### src/rtl/mem_stage_ctrl_if.sv
// Data-memory port between the MEM stage and a variable-latency memory.
// The master drives req/we/addr/wdata. The slave answers with ack and rdata.
interface mem_stage_ctrl_if #(
    parameter int DW = 32
);
    logic          req;
    logic          we;
    logic [DW-1:0] addr;
    logic [DW-1:0] wdata;
    logic [DW-1:0] rdata;
    logic          ack;

    modport master (output req, we, addr, wdata, input rdata, ack);
    modport slave  (input req, we, addr, wdata, output rdata, ack);
endinterface

### src/rtl/mem_stage_ctrl.sv
// MEM pipeline stage: drives the data-memory handshake, stalls upstream while an
// access is outstanding, resolves PCSrc, and holds the MEM/WB register.
module mem_stage_ctrl #(
    parameter int DW      = 32,
    parameter int TIMEOUT = 16
) (
    input  logic                i_clk,
    input  logic                i_rst,
    input  logic [1:0]          i_wb,
    input  logic [2:0]          i_m,
    input  logic                i_zero,
    input  logic [4:0]          i_rd,
    input  logic [DW-1:0]       i_alu_result,
    input  logic [DW-1:0]       i_write_data,
    mem_stage_ctrl_if.master    dmem,
    output logic                o_stall,
    output logic                o_pcsrc,
    output logic                o_bus_err,
    output logic [1:0]          o_wb,
    output logic [DW-1:0]       o_read_data,
    output logic [DW-1:0]       o_alu_result,
    output logic [4:0]          o_rd
);
    localparam int CW = (TIMEOUT > 2) ? $clog2(TIMEOUT) : 1;
    localparam logic [CW-1:0] CNT_LAST = CW'(TIMEOUT - 1);

    typedef enum logic {IDLE, WAIT} state_t;

    state_t        r_state, w_nxt_state;
    logic [CW-1:0] r_cnt, w_nxt_cnt;
    logic          r_bus_err, w_set_err;

    // Holding registers for the access in flight.
    logic          r_we;
    logic [DW-1:0] r_addr;
    logic [DW-1:0] r_wdata;
    logic [1:0]    r_wb;
    logic [4:0]    r_rd;
    logic          w_cap;

    logic [1:0]    r_wb_o;
    logic [DW-1:0] r_rdata_o;
    logic [DW-1:0] r_alu_o;
    logic [4:0]    r_rd_o;

    logic [1:0]    w_mw_wb;
    logic [DW-1:0] w_mw_rdata;
    logic [DW-1:0] w_mw_alu;
    logic [4:0]    w_mw_rd;

    logic          w_req, w_we, w_stall, w_pcsrc;
    logic [DW-1:0] w_addr, w_wdata;
    logic          w_memop, w_in_we;

    // MemRead takes priority if both memory bits are set.
    assign w_memop = i_m[1] | i_m[0];
    assign w_in_we = ~i_m[1] & i_m[0];

    always_ff @(posedge i_clk) begin
        if (i_rst) begin
            r_state   <= IDLE;
            r_cnt     <= '0;
            r_bus_err <= 1'b0;
            r_we      <= 1'b0;
            r_addr    <= '0;
            r_wdata   <= '0;
            r_wb      <= '0;
            r_rd      <= '0;
            r_wb_o    <= '0;
            r_rdata_o <= '0;
            r_alu_o   <= '0;
            r_rd_o    <= '0;
        end else begin
            r_state <= w_nxt_state;
            r_cnt   <= w_nxt_cnt;
            if (w_set_err) r_bus_err <= 1'b1;
            if (w_cap) begin
                r_we    <= w_in_we;
                r_addr  <= i_alu_result;
                r_wdata <= i_write_data;
                r_wb    <= i_wb;
                r_rd    <= i_rd;
            end
            r_wb_o    <= w_mw_wb;
            r_rdata_o <= w_mw_rdata;
            r_alu_o   <= w_mw_alu;
            r_rd_o    <= w_mw_rd;
        end
    end

    // The MEM/WB fields default to zero. That zero value is the bubble.
    always_comb begin
        w_nxt_state = r_state;
        w_nxt_cnt   = r_cnt;
        w_set_err   = 1'b0;
        w_cap       = 1'b0;
        w_req       = 1'b0;
        w_we        = 1'b0;
        w_addr      = '0;
        w_wdata     = '0;
        w_stall     = 1'b0;
        w_pcsrc     = 1'b0;
        w_mw_wb     = '0;
        w_mw_rdata  = '0;
        w_mw_alu    = '0;
        w_mw_rd     = '0;
        unique case (r_state)
            IDLE: begin
                w_pcsrc = i_m[2] & i_zero;
                if (w_memop) begin
                    w_req   = 1'b1;
                    w_we    = w_in_we;
                    w_addr  = i_alu_result;
                    w_wdata = i_write_data;
                    if (dmem.ack) begin
                        w_mw_wb    = i_wb;
                        w_mw_rdata = w_in_we ? '0 : dmem.rdata;
                        w_mw_alu   = i_alu_result;
                        w_mw_rd    = i_rd;
                    end else begin
                        w_stall     = 1'b1;
                        w_cap       = 1'b1;
                        w_nxt_cnt   = CW'(1);
                        w_nxt_state = WAIT;
                    end
                end else begin
                    w_mw_wb  = i_wb;
                    w_mw_alu = i_alu_result;
                    w_mw_rd  = i_rd;
                end
            end
            WAIT: begin
                w_req   = 1'b1;
                w_we    = r_we;
                w_addr  = r_addr;
                w_wdata = r_wdata;
                if (dmem.ack) begin
                    w_mw_wb     = r_wb;
                    w_mw_rdata  = r_we ? '0 : dmem.rdata;
                    w_mw_alu    = r_addr;
                    w_mw_rd     = r_rd;
                    w_nxt_cnt   = '0;
                    w_nxt_state = IDLE;
                end else if (r_cnt == CNT_LAST) begin
                    w_stall     = 1'b1;
                    w_set_err   = 1'b1;
                    w_nxt_cnt   = '0;
                    w_nxt_state = IDLE;
                end else begin
                    w_stall   = 1'b1;
                    w_nxt_cnt = r_cnt + CW'(1);
                end
            end
            default: w_nxt_state = IDLE;
        endcase
    end

    // Reset drops the request at once, so a late ack is never consumed.
    assign dmem.req   = w_req & ~i_rst;
    assign dmem.we    = w_we;
    assign dmem.addr  = w_addr;
    assign dmem.wdata = w_wdata;
    assign o_stall    = w_stall & ~i_rst;
    assign o_pcsrc    = w_pcsrc & ~i_rst;

    assign o_bus_err    = r_bus_err;
    assign o_wb         = r_wb_o;
    assign o_read_data  = r_rdata_o;
    assign o_alu_result = r_alu_o;
    assign o_rd         = r_rd_o;
endmodule

### src/flat_wrapper.sv
// flat-port wrapper written by rule: the top's interface ports become plain ports
module mem_stage_ctrl_flat 
#(
    parameter int DW      = 32,
    parameter int TIMEOUT = 16
)
  (i_clk, i_rst, i_wb, i_m, i_zero, i_rd, i_alu_result, i_write_data, o_stall, o_pcsrc, o_bus_err, o_wb, o_read_data, o_alu_result, o_rd, dmem_req, dmem_we, dmem_addr, dmem_wdata, dmem_rdata, dmem_ack);
  mem_stage_ctrl_if #(.DW(DW)) dmem_i ();
  input  logic i_clk;
  input  logic i_rst;
  input  logic [1:0] i_wb;
  input  logic [2:0] i_m;
  input  logic i_zero;
  input  logic [4:0] i_rd;
  input  logic [DW-1:0] i_alu_result;
  input  logic [DW-1:0] i_write_data;
  output logic o_stall;
  output logic o_pcsrc;
  output logic o_bus_err;
  output logic [1:0] o_wb;
  output logic [DW-1:0] o_read_data;
  output logic [DW-1:0] o_alu_result;
  output logic [4:0] o_rd;
  output wire logic [$bits(dmem_i.req)-1:0] dmem_req;
  output wire logic [$bits(dmem_i.we)-1:0] dmem_we;
  output wire logic [$bits(dmem_i.addr)-1:0] dmem_addr;
  output wire logic [$bits(dmem_i.wdata)-1:0] dmem_wdata;
  input wire logic [$bits(dmem_i.rdata)-1:0] dmem_rdata;
  input wire logic [$bits(dmem_i.ack)-1:0] dmem_ack;
  assign dmem_req = dmem_i.req;
  assign dmem_we = dmem_i.we;
  assign dmem_addr = dmem_i.addr;
  assign dmem_wdata = dmem_i.wdata;
  assign dmem_i.rdata = dmem_rdata;
  assign dmem_i.ack = dmem_ack;
  mem_stage_ctrl #(.DW(DW), .TIMEOUT(TIMEOUT)) u_core (.i_clk(i_clk), .i_rst(i_rst), .i_wb(i_wb), .i_m(i_m), .i_zero(i_zero), .i_rd(i_rd), .i_alu_result(i_alu_result), .i_write_data(i_write_data), .dmem(dmem_i), .o_stall(o_stall), .o_pcsrc(o_pcsrc), .o_bus_err(o_bus_err), .o_wb(o_wb), .o_read_data(o_read_data), .o_alu_result(o_alu_result), .o_rd(o_rd));
endmodule
### config.mk
export PLATFORM = asap7
export DESIGN_NAME = mem_stage_ctrl_flat
export DESIGN_NICKNAME = d
export VERILOG_FILES = /design/src/rtl/mem_stage_ctrl_if.sv /design/src/rtl/mem_stage_ctrl.sv /design/src/flat_wrapper.sv
export SDC_FILE = /design/constraint.sdc
export NUM_CORES = 1
export LEC_CHECK = 0
export BUFFER_PORTS_ARGS = -buffer_cell BUFx2_ASAP7_75t_R
export CORE_ASPECT_RATIO = 0.5
export CORE_UTILIZATION = 52
export CORNER = BC
export CTS_CLUSTER_SIZE = 30
export DETAILED_ROUTE_END_ITERATION = 12
export PLACE_DENSITY = 0.83
export SLEW_MARGIN = 30
export SYNTH_ARGS = -nofsm -noshare
export SYNTH_HDL_FRONTEND = slang
export SYNTH_SLANG_ARGS = --single-unit
### constraint.sdc
# times in ps, capacitances in fF
create_clock -name i_clk -period 170 [get_ports i_clk]
set_input_delay 17 -clock i_clk [delete_from_list [all_inputs] [get_ports i_clk]]
set_output_delay 17 -clock i_clk [all_outputs]
set_load 10 [all_outputs]
**Yosys cells after proc, flatten, opt, wreduce, memory -nomap -nowiden**

Index checks and enable logic that the tools add are counted.

- Register bits: 149
- Bits of input ports: 110
- Output and inout bits: 140

- Add/sub/neg operators: 1
- Eq/ne operators: 3
- Multiplexer cells: 42
- Bitwise operators: 9
- Reductions and logical operators: 1

Operator list:

| cell | count |
|---|---|
| $mux W32 | 10 |
| $pmux W32 S2 | 4 |
| $mux W4 | 4 |
| $mux W5 | 3 |
| $mux W1 | 11 |
| $pmux W5 S2 | 1 |
| $pmux W1 S2 | 4 |
| $pmux W4 S2 | 1 |
| $mux W2 | 3 |
| $and A1 B1 Y1 | 5 |
| $add A4 B1 Y4 const B | 1 |
| $eq A4 B4 Y1 const B | 1 |
| $pmux W2 S2 | 1 |
| $not A1 Y1 | 3 |
| $ne A2 B1 Y1 const B | 1 |
| $ne A2 B2 Y1 const B | 1 |
| $reduce_and A2 Y1 | 1 |
| $or A1 B1 Y1 | 1 |

**Depth between registers and ports, before layout**

Gate-level depths: netlist of the first run.

- Depth in word-level cells: 6
- Gate-level depth with buffers: 5
- Mapped depth without buffers: 3

**Worst setup path after synthesis of the first run**

Ideal clock, no wire load.

- Path type: register to output
- Start: register u_core.r_state
- End: output port dmem_wdata[22]
- Arrival time: 155.1 ps
- Required time: 153.0 ps
- Setup slack: -2.1 ps
- Cell stages (with the launch flop): 6
- Buffers on the path: 3
- Cell sequence: DFFHQNx1 -> INVx2 -> BUFx3 -> BUFx2 -> BUFx2 -> AO21x1

- Longest elaborated chain between the ends: 2

RTL lines:

| item | RTL line | RTL |
|---|---|---|
| start, declared | mem_stage_ctrl.sv:29 | `state_t r_state, w_nxt_state;` |
| start signal, assigned | mem_stage_ctrl.sv:74 | `r_state <= w_nxt_state;` |
| $not A1 Y1 | mem_stage_ctrl.sv:107 | `unique case (r_state)` |
| $pmux W32 S2 (*) | mem_stage_ctrl.sv:107 |  |
| end, declared | flat_wrapper.sv:27 | `output wire logic [$bits(dmem_i.wdata)-1:0] dmem_wdata;` |

Every way passes the cells marked *; elsewhere a longest branch is shown, timed or not.

**Final worst setup path of the first run**

- Start: register u_core.r_state
- End: output port dmem_wdata[16]

The elaborated chain is that of the path after synthesis.

==> results of run 1 <==
## stage by stage
stage | cell area (µm²) | total power (W) | setup WS, ps | setup TNS [ps] | instances
finish | 150 | 0.00405 | -54.5 | -3800 | 1338
global route | 150 | 0.00410 | -60.8 | -4436 | 1338
CTS | 143 | 0.00392 | -49.4 | -3167 | 1266
detailed placement | 112 | 0.00235 | -9.88 | -258 | 1001
global placement | 112 | 0.00234 | -5.52 | -130 | 1001
floorplan | 93.5 | 0.00215 | -2.14 | -30.0 | 725
## cell families (layout without fill, tap and decap cells)
| logic type | count (synthesis) | after routing |
|---|---|---|
| DFF | 149 | 149 |
| and+or+nand+nor | 156 | 159 |
| AOI/OAI and AO/OA | 192 | 192 |
| buffers and inverters | 228 | 770 |
## registers in the layout, indices dropped and copies added (netlist names)
signal	cells
u_core.r_addr	32
u_core.r_we	1
u_core.r_cnt	4
u_core.r_wdata	32
u_core.r_wb	2
u_core.o_read_data	32
u_core.r_state	1
u_core.o_rd	5
u_core.o_alu_result	32
u_core.r_rd	5
u_core.o_wb	2
u_core.o_bus_err	1
## placed cells by master, fill, tap and decap left out, drive strengths merged
cell,instances
AND2,6
AND3,66
AND4,4
AND5,1
AO21,33
AO22,32
AO221,1
AO31,1
AO32,39
AOI21,1
AOI211,2
BUF,608
CKINVDC,3
DFFHQN,149
INV,159
NAND2,1
NOR2,3
OA21,6
OA211,74
OA22,1
OAI21,2
OR2,1
OR3,4
OR4,73
## repair_timing
| item | in CTS | in global routing |
|---|---|---|
| gates cloned | 9 | 8 |
| hold buffers | 212 | 61 |
| endpoints found under the hold margin | 144 | 39 |
| pin swaps | 38 | 35 |
| endpoints found under the setup margin | 68 | 136 |
| resized for setup | 256 | 29 |
| setup buffers | 12 | 4 |
## metal layers
layer | vias up | track usage | share of wire
M5 | 4 | 0.0590 | 0.063
M7 | - | 0.00191 | 0.0011
M2 | 5271 | 0.310 | 0.27
M1 | 3634 | - | -
M4 | 268 | 0.0482 | 0.16
M6 | 2 | 0.000260 | 0.00027
M3 | 1326 | 0.333 | 0.51
## area by class of cell
class	instances	area, µm²
multi-input cells	351	38.2
flip-flops and latches	149	43.4
inverters	150	6.63
fillers	526	23.8
well taps	68	1.98
clock inverters	12	1.91
clock buffers	20	4.16
repair buffers	588	53.3
## Yosys cell counts, drive strengths merged, types with 2 or more instances
cell / number
AOI211: 2
OAI21: 2
OA211: 74
AND2: 3
OR4: 73
INV: 150
AO22: 32
AO21: 33
OR3: 4
AO32: 39
AND3: 66
AND4: 4
OA21: 6
NOR2: 3
DFFHQN: 149
BUF: 78
## power breakdown
group	internal, W	total, W	switching, W
Combinational	0.000555	0.00121	0.000658
Sequential	0.00142	0.00145	0.0000311
Clock	0.000745	0.00139	0.000640
Total	0.00272	0.00405	0.00133
## worst max-delay path: stages (launching register included)
cell	delay (ps)
DFFHQNx1	40
BUFx3	19
INVx6	12
BUFx12f	17
BUFx6f	16
AO21x2	19
BUFx6f	16
## worst min path at each step
stage	start	endpoint	slack (ps)	cells after the start
floorplan	i_rst	u_core.o_bus_err	12	1
global placement	i_rst	u_core.o_bus_err	28	2
detailed placement	i_rst	u_core.o_bus_err	28	2
CTS	dmem_rdata[24]	u_core.o_read_data[24]	-15	4
global route	dmem_rdata[7]	u_core.o_read_data[7]	-2	5
finish	dmem_rdata[7]	u_core.o_read_data[7]	0.2	5
==> flow_metrics.py, run 1 <==
metrics = {
    "timing": {
        "finClkSkew_ps": 3.95,
        "setup_viol": 115,
        "slew_headroom": 0.818,
        "finalHoldViolCount": 0,
        "period_minus_slack_ps": 225,
        "setup_ws_ps": -54.5,
        "post-route-period-util": 1.32,
        "rsz0062_at_grt": "yes",
        "report.final.slew_viol_count": 0,
        "max_slew.worst_pin.slew_ps": 58.3,
        "holdWs_ps": 0.213,
        "max_freq_ghz": 4.45,
    },
    "drt": {
        "post-route-drc-count": 0,
        "firstDrtPassIters": 5,
        "vias": 10500,
        "wl_m2_um": 989,
        "ant_nets": 0,
        "viasPerCell": 7.85,
        "initialDrtViolationCount": 296,
        "wl_m3_um": 1840,
        "wl_um": 3640,
        "route.detailed.wl_per_inst_um": 2.72,
        "wl_m4_um": 568,
    },
    "critical_path": {
        "worstReg2RegStart": "u_core.r_state",
        "crit_path_start_kind": "flip-flop",
        "reg2reg_to": "u_core.r_addr[27]",
        "startpoint": "u_core.r_state",
        "crit_end": "dmem_wdata[16]",
        "cp_data_arrival_time_ps": 208,
        "cp.required_ps": 153,
        "reg2reg_depth": 8,
        "rrSetupSlack_ps": -21,
        "path_class": "reg -> out",
        "endpoint_kind": "output port",
        "crit_path_max_fanout": 8,
    },
    "placement": {
        "numPortBuffers": 249,
        "dp_hpwl_um": 1620,
        "finalWeightedCongestion": 0.569,
    },
    "synthesis": {
        "yosys.area.top_type": "DFFHQNx1",
        "synthCells": 725,
        "synth.avg_cell_area_um2": 0.129,
        "synth_comb_area_leader": "compound AO/OA/AOI/OAI gates",
        "synth_top_area_frac": 0.465,
        "synth-xor-area-share": 0,
        "synth_simple_gate_area_share": 0.160,
        "synth_compound_area_frac": 0.237,
        "ys_top_cells_by_area": "DFFHQNx1, OA211x2, OR4x1, INVx1, AND3x1",
        "yosysWarnings": 1,
        "ys_types": 28,
        "async_flop_share": 0,
        "ys.flop_type": "DFFHQNx1",
        "yosys.area_share.adder": 0,
        "synth-seq-area-share": 0.465,
        "syn-cell-area_um2": 93.5,
        "ys_ff_latch": 149,
        "syn_nets": 835,
    },
    "die": {
        "fp.coreArea_um2": 174,
        "die_area_um2": 241,
        "io-pin-count": 250,
        "dieHeight_um": 11.5,
        "die_w_um": 21.0,
        "initial_utilization": 0.539,
        "core.rowCount": 34,
    },
    "power": {
        "power.leakage_nw": 98.3,
        "max-vdd-ir-drop_mv": 13.3,
        "power.density_nw_per_um2": 27100,
    },
    "cells_and_area": {
        "n_antenna_cell": 0,
        "drive_gt1_frac": 0.587,
        "utilization": 0.863,
        "area_growth_pct": 60.1,
        "nNetsFinal": 1367,
    },
    "clocking": {
        "cts_tree": "done",
        "cts_max_level": 4,
        "clockBufferDepth": 2,
        "worstSkewPairLatency_ps": 62,
        "clk_pin_slew_ps": 13,
        "cts_root_buf": "BUFx4",
        "clock_sinks": 149,
        "cts_buffers": 17,
    },
    "hold_path": {
        "worstHoldPathType": "in -> reg",
    },
    "grt": {
        "grt_overflow": 0,
        "grt_pass1_wl_um": 4780,
        "grt_max_degree": 42,
        "grt_usage": 0.155,
        "grt_pass1_vias": 9252,
    },
    "outcome": {
        "violations": "setup timing",
        "outcome": "complete, but fails checks",
    },
    "job": {
        "drv_cap": 0,
    },
}
(Power assumes the default switching activity.)
==> run 2, diff against run 1 <==
--- a/config.mk
+++ b/config.mk
@@ -12,6 +12,7 @@
 export CTS_CLUSTER_SIZE = 30
 export DETAILED_ROUTE_END_ITERATION = 12
 export PLACE_DENSITY = 0.83
+export SKIP_CTS_REPAIR_TIMING = 1
 export SLEW_MARGIN = 30
 export SYNTH_ARGS = -nofsm -noshare
 export SYNTH_HDL_FRONTEND = slang
==> flow_metrics.py, run 2 (synthesis results as in run 1) <==
metrics = {
    "die": {
        "dieHeight_um": 11.5,
        "core.rowCount": 34,
        "io-pin-count": 250,
        "initial_utilization": 0.539,
        "die_w_um": 21.0,
        "die_area_um2": 241,
        "fp.coreArea_um2": 174,
    },
    "timing": {
        "max_slew.worst_pin.slew_ps": 58.8,
        "report.final.slew_viol_count": 0,
        "max_freq_ghz": 4.40,
        "slew_headroom": 0.816,
        "finalHoldViolCount": 41,
        "holdWs_ps": -12.4,
        "post-route-period-util": 1.34,
        "finClkSkew_ps": 3.91,
        "setup_ws_ps": -57.3,
        "period_minus_slack_ps": 227,
        "rsz0062_at_grt": "yes",
        "setup_viol": 171,
        "setup_tns_ps": -4527,
    },
    "drt": {
        "wl_um": 3150,
        "post-route-drc-count": 0,
        "wl_m3_um": 1620,
        "ant_nets": 0,
        "vias": 9727,
        "wl_m2_um": 934,
        "initialDrtViolationCount": 245,
        "firstDrtPassIters": 6,
        "route.detailed.wl_per_inst_um": 2.48,
        "wl_m4_um": 438,
        "viasPerCell": 7.65,
    },
    "grt": {
        "grt_pass1_wl_um": 3540,
        "grt_overflow": 0,
        "grt_pass1_vias": 7315,
        "grt_usage": 0.111,
        "grt_max_degree": 59,
    },
    "power": {
        "power.leakage_nw": 93.8,
        "p_clk_frac": 0.344,
        "power.internal_w": 0.00269,
        "p_seq_frac": 0.366,
        "max-vdd-ir-drop_mv": 11.9,
        "power.density_nw_per_um2": 27600,
        "switching_share": 0.323,
        "combPwrFrac": 0.290,
        "p_switching_w": 0.00128,
    },
    "clocking": {
        "cts_tree": "done",
        "clockBufferDepth": 2,
        "cts_buffers": 17,
        "cts_root_buf": "BUFx4",
        "clock_sinks": 149,
        "clk_pin_slew_ps": 14,
        "worstSkewPairLatency_ps": 64,
        "cts_max_level": 4,
    },
    "critical_path": {
        "endpoint_kind": "output port",
        "critPathMaxStageDelay_ps": 41,
        "crit_path_max_fanout": 29,
        "cp_num_buf_inv": 4,
        "cpLargestDelayFamily": "buffers and inverters",
        "path_cells": "BUFx3 > INVx5 > BUFx24 > AO22x2 > BUFx6f",
        "path_class": "reg -> out",
        "crit_path_start_kind": "flip-flop",
        "slowest_stage": "DFFHQNx1",
        "cp_data_arrival_time_ps": 210,
        "cp.required_ps": 153,
    },
    "job": {
        "drv_cap": 0,
    },
    "cells_and_area": {
        "final_common_cell": "BUFx2",
        "fillerInstances": 590,
        "layout_common_cells": "BUFx2, INVx1, DFFHQNx1, BUFx6f, OA211x2",
        "multi_input_area_um2": 37.9,
        "seq_area_um2": 43.4,
        "n_antenna_cell": 0,
        "nNetsFinal": 1301,
        "drive_gt1_frac": 0.567,
        "area_growth_pct": 53.8,
    },
    "placement": {
        "numPortBuffers": 249,
        "finalWeightedCongestion": 0.569,
        "dp_hpwl_um": 1620,
    },
    "outcome": {
        "violations": "hold timing, setup timing",
        "outcome": "complete, but fails checks",
    },
    "hold_path": {
        "worstHoldPathType": "in -> reg",
    },
}
==> run 2: path summary, 6_finish.rpt <==
kind	from	to	slack (ps)	depth (start not counted)
max reg2reg	u_core.r_state	u_core.r_wdata[28]	-20	7
min reg2reg	u_core.o_bus_err	u_core.o_bus_err	50	2
min	dmem_rdata[21]	u_core.o_read_data[21]	-12	4
max	u_core.r_state	dmem_addr[13]	-57	5
==> run 2: worst reg2reg max path: cells and delay by family, from the launching register on <==
| kind | cells | stage delay [ps] |
|---|---|---|
| AO/OA/AOI/OAI | 1 | 34 |
| AND/OR/NAND/NOR | 1 | 24 |
| buffers and inverters | 5 | 83 |
| flip-flops | 1 | 41 |
==> run 2: routing by layer <==
layer  track usage  up-vias  part of all wire
M4          0.0371      217              0.14
M2           0.240     5014              0.30
M6               0        0                 0
M7               0        -                 0
M5          0.0437        0             0.052
M3           0.222      996              0.51
M1               -     3500                 -
==> run 2: stage by stage <==
stage / setup WS, ps / cells / area [µm²] / total power (W) / utilization
floorplan: -2.14 / 725 / 93.5 / 0.00215 / -
finish: -57.3 / 1272 / 144 / 0.00397 / 0.828
detailed placement: -9.88 / 1001 / 112 / 0.00235 / 0.647
global route: -59.8 / 1272 / 144 / 0.00404 / 0.828
global placement: -5.52 / 1001 / 112 / 0.00234 / 0.647
CTS: -75.7 / 1033 / 118 / 0.00367 / 0.682
==> run 2: final cells by class <==
type / count / share of cell area
tap: 68 / 0.0138
sequential: 149 / 0.302
timing repair buffer: 524 / 0.332
clock inverter: 12 / 0.0133
clock buffer: 20 / 0.0289
multi-input combinational: 349 / 0.264
inverter: 150 / 0.0461
==> run 2: power groups by stage <==
stage | Combinational, W | Sequential, W | Clock [W]
2_1_floorplan | 0.000661 | 0.00149 | 0
3_3_place_gp | 0.000855 | 0.00149 | 0
3_5_place_dp | 0.000861 | 0.00149 | 0
4_1_cts | 0.000863 | 0.00145 | 0.00136
5_1_grt | 0.00117 | 0.00145 | 0.00141
6_report | 0.00115 | 0.00145 | 0.00137
==> run 3, diff against run 2 <==
--- a/config.mk
+++ b/config.mk
@@ -11,6 +11,7 @@
 export CORNER = BC
 export CTS_CLUSTER_SIZE = 30
 export DETAILED_ROUTE_END_ITERATION = 12
+export MAX_ROUTING_LAYER = M5
 export PLACE_DENSITY = 0.83
 export SKIP_CTS_REPAIR_TIMING = 1
 export SLEW_MARGIN = 30
==> flow_metrics.py, run 3 (synthesis results as in run 1) <==
metrics = {
    "drt": {
        "firstDrtPassIters": 4,
        "initialDrtViolationCount": 290,
        "wl_um": 3040,
        "route.detailed.wl_per_inst_um": 2.42,
        "ant_nets": 0,
        "vias": 9618,
        "viasPerCell": 7.65,
        "post-route-drc-count": 0,
    },
    "critical_path": {
        "reg2reg_depth": 8,
        "endpoint_kind": "output port",
        "cp.required_ps": 153,
        "cp_data_arrival_time_ps": 211,
        "worstReg2RegStart": "u_core.r_state",
        "reg2reg_to": "u_core.r_addr[3]",
        "rrSetupSlack_ps": -21,
        "crit_end": "dmem_addr[2]",
        "path_class": "reg -> out",
        "crit_path_start_kind": "flip-flop",
        "startpoint": "u_core.r_state",
        "crit_path_max_fanout": 8,
    },
    "die": {
        "fp.coreArea_um2": 174,
        "core.rowCount": 34,
        "die_area_um2": 241,
        "io-pin-count": 250,
        "initial_utilization": 0.539,
        "die_w_um": 21.0,
        "dieHeight_um": 11.5,
    },
    "clocking": {
        "cts_tree": "done",
        "worstSkewPairLatency_ps": 63,
        "cts_root_buf": "BUFx4",
        "clockBufferDepth": 2,
        "clk_pin_slew_ps": 16,
        "cts_max_level": 4,
        "clock_sinks": 149,
        "cts_buffers": 17,
    },
    "power": {
        "power.leakage_nw": 88.6,
        "max-vdd-ir-drop_mv": 10.6,
        "power.density_nw_per_um2": 28100,
    },
    "grt": {
        "grt_usage": 0.145,
        "grt_max_degree": 54,
        "grt_pass1_vias": 7337,
        "grt_pass1_wl_um": 3540,
        "grt_overflow": 0,
    },
    "timing": {
        "holdWs_ps": -14.7,
        "max_freq_ghz": 4.39,
        "report.final.slew_viol_count": 0,
        "slew_headroom": 0.825,
        "rsz0062_at_grt": "yes",
        "post-route-period-util": 1.34,
        "finClkSkew_ps": 4.24,
        "max_slew.worst_pin.slew_ps": 56.1,
        "setup_ws_ps": -57.7,
        "setup_viol": 109,
        "setup_tns_ps": -3942,
        "period_minus_slack_ps": 228,
        "finalHoldViolCount": 41,
    },
    "hold_path": {
        "whs_path_depth": 4,
        "worstHoldPathType": "in -> reg",
        "hold_start": "dmem_rdata[14]",
    },
    "cells_and_area": {
        "drive_gt1_frac": 0.548,
        "n_antenna_cell": 0,
        "utilization": 0.802,
        "layout_common_cells": "BUFx2, INVx1, DFFHQNx1, OA211x2, OR4x1",
        "final_common_cell": "BUFx2",
        "nNetsFinal": 1286,
        "area_growth_pct": 48.8,
    },
    "outcome": {
        "violations": "hold timing, setup timing",
        "outcome": "complete, but fails checks",
    },
    "job": {
        "drv_cap": 0,
    },
    "placement": {
        "finalWeightedCongestion": 0.591,
        "numPortBuffers": 249,
        "dp_hpwl_um": 1620,
    },
}
## run 3: worst max-delay path: stages (launching register included)
cell	delay, ps
DFFHQNx1	42
BUFx3	19
INVx5	11
BUFx12f	17
BUFx12f	15
AO22x2	20
BUFx6f	16
## run 3: layer usage
layer	routed length [µm]	vias to the layer above	global-route usage
M2	921	4887	0.243
M3	1530	1049	0.221
M6	0	0	-
M1	-	3469	-
M5	175	0	0.0430
M4	413	213	0.0391
M7	0	-	-
## run 3: layout make-up
type / instances / area, µm²
repair buffers: 510 / 43.9
flip-flops and latches: 149 / 43.4
multi-input cells: 348 / 37.5
fillers: 665 / 34.4
inverters: 150 / 6.62
clock buffers: 19 / 4.04
well taps: 68 / 1.98
clock inverters: 13 / 1.59
## run 3: worst min path at each step
stage                     slack (ps)                     end
after floorplan                   12        u_core.o_bus_err
after global placement            28        u_core.o_bus_err
after detailed placement          28  u_core.o_read_data[19]
after CTS                        -39        u_core.o_bus_err
after global routing             -16  u_core.o_read_data[24]
final                            -15  u_core.o_read_data[14]
## run 3: through the flow
stage | hold WS (ps) | setup slack, ps | total power (W) | cells | area (µm²)
2_1_floorplan | 11.7 | -2.14 | 0.00215 | 725 | 93.5
3_3_place_gp | 27.7 | -0.120 | 0.00234 | 1000 | 111
3_5_place_dp | 28.3 | -4.18 | 0.00234 | 1000 | 111
4_1_cts | -38.9 | -72.2 | 0.00366 | 1032 | 117
5_1_grt | -15.5 | -61.9 | 0.00397 | 1257 | 139
6_report | -14.7 | -57.7 | 0.00391 | 1257 | 139
## run 3: power breakdown
group          internal (W)  switching (W)
Clock              0.000734       0.000633
Sequential          0.00142      0.0000283
Combinational      0.000472       0.000617
Total               0.00263        0.00128
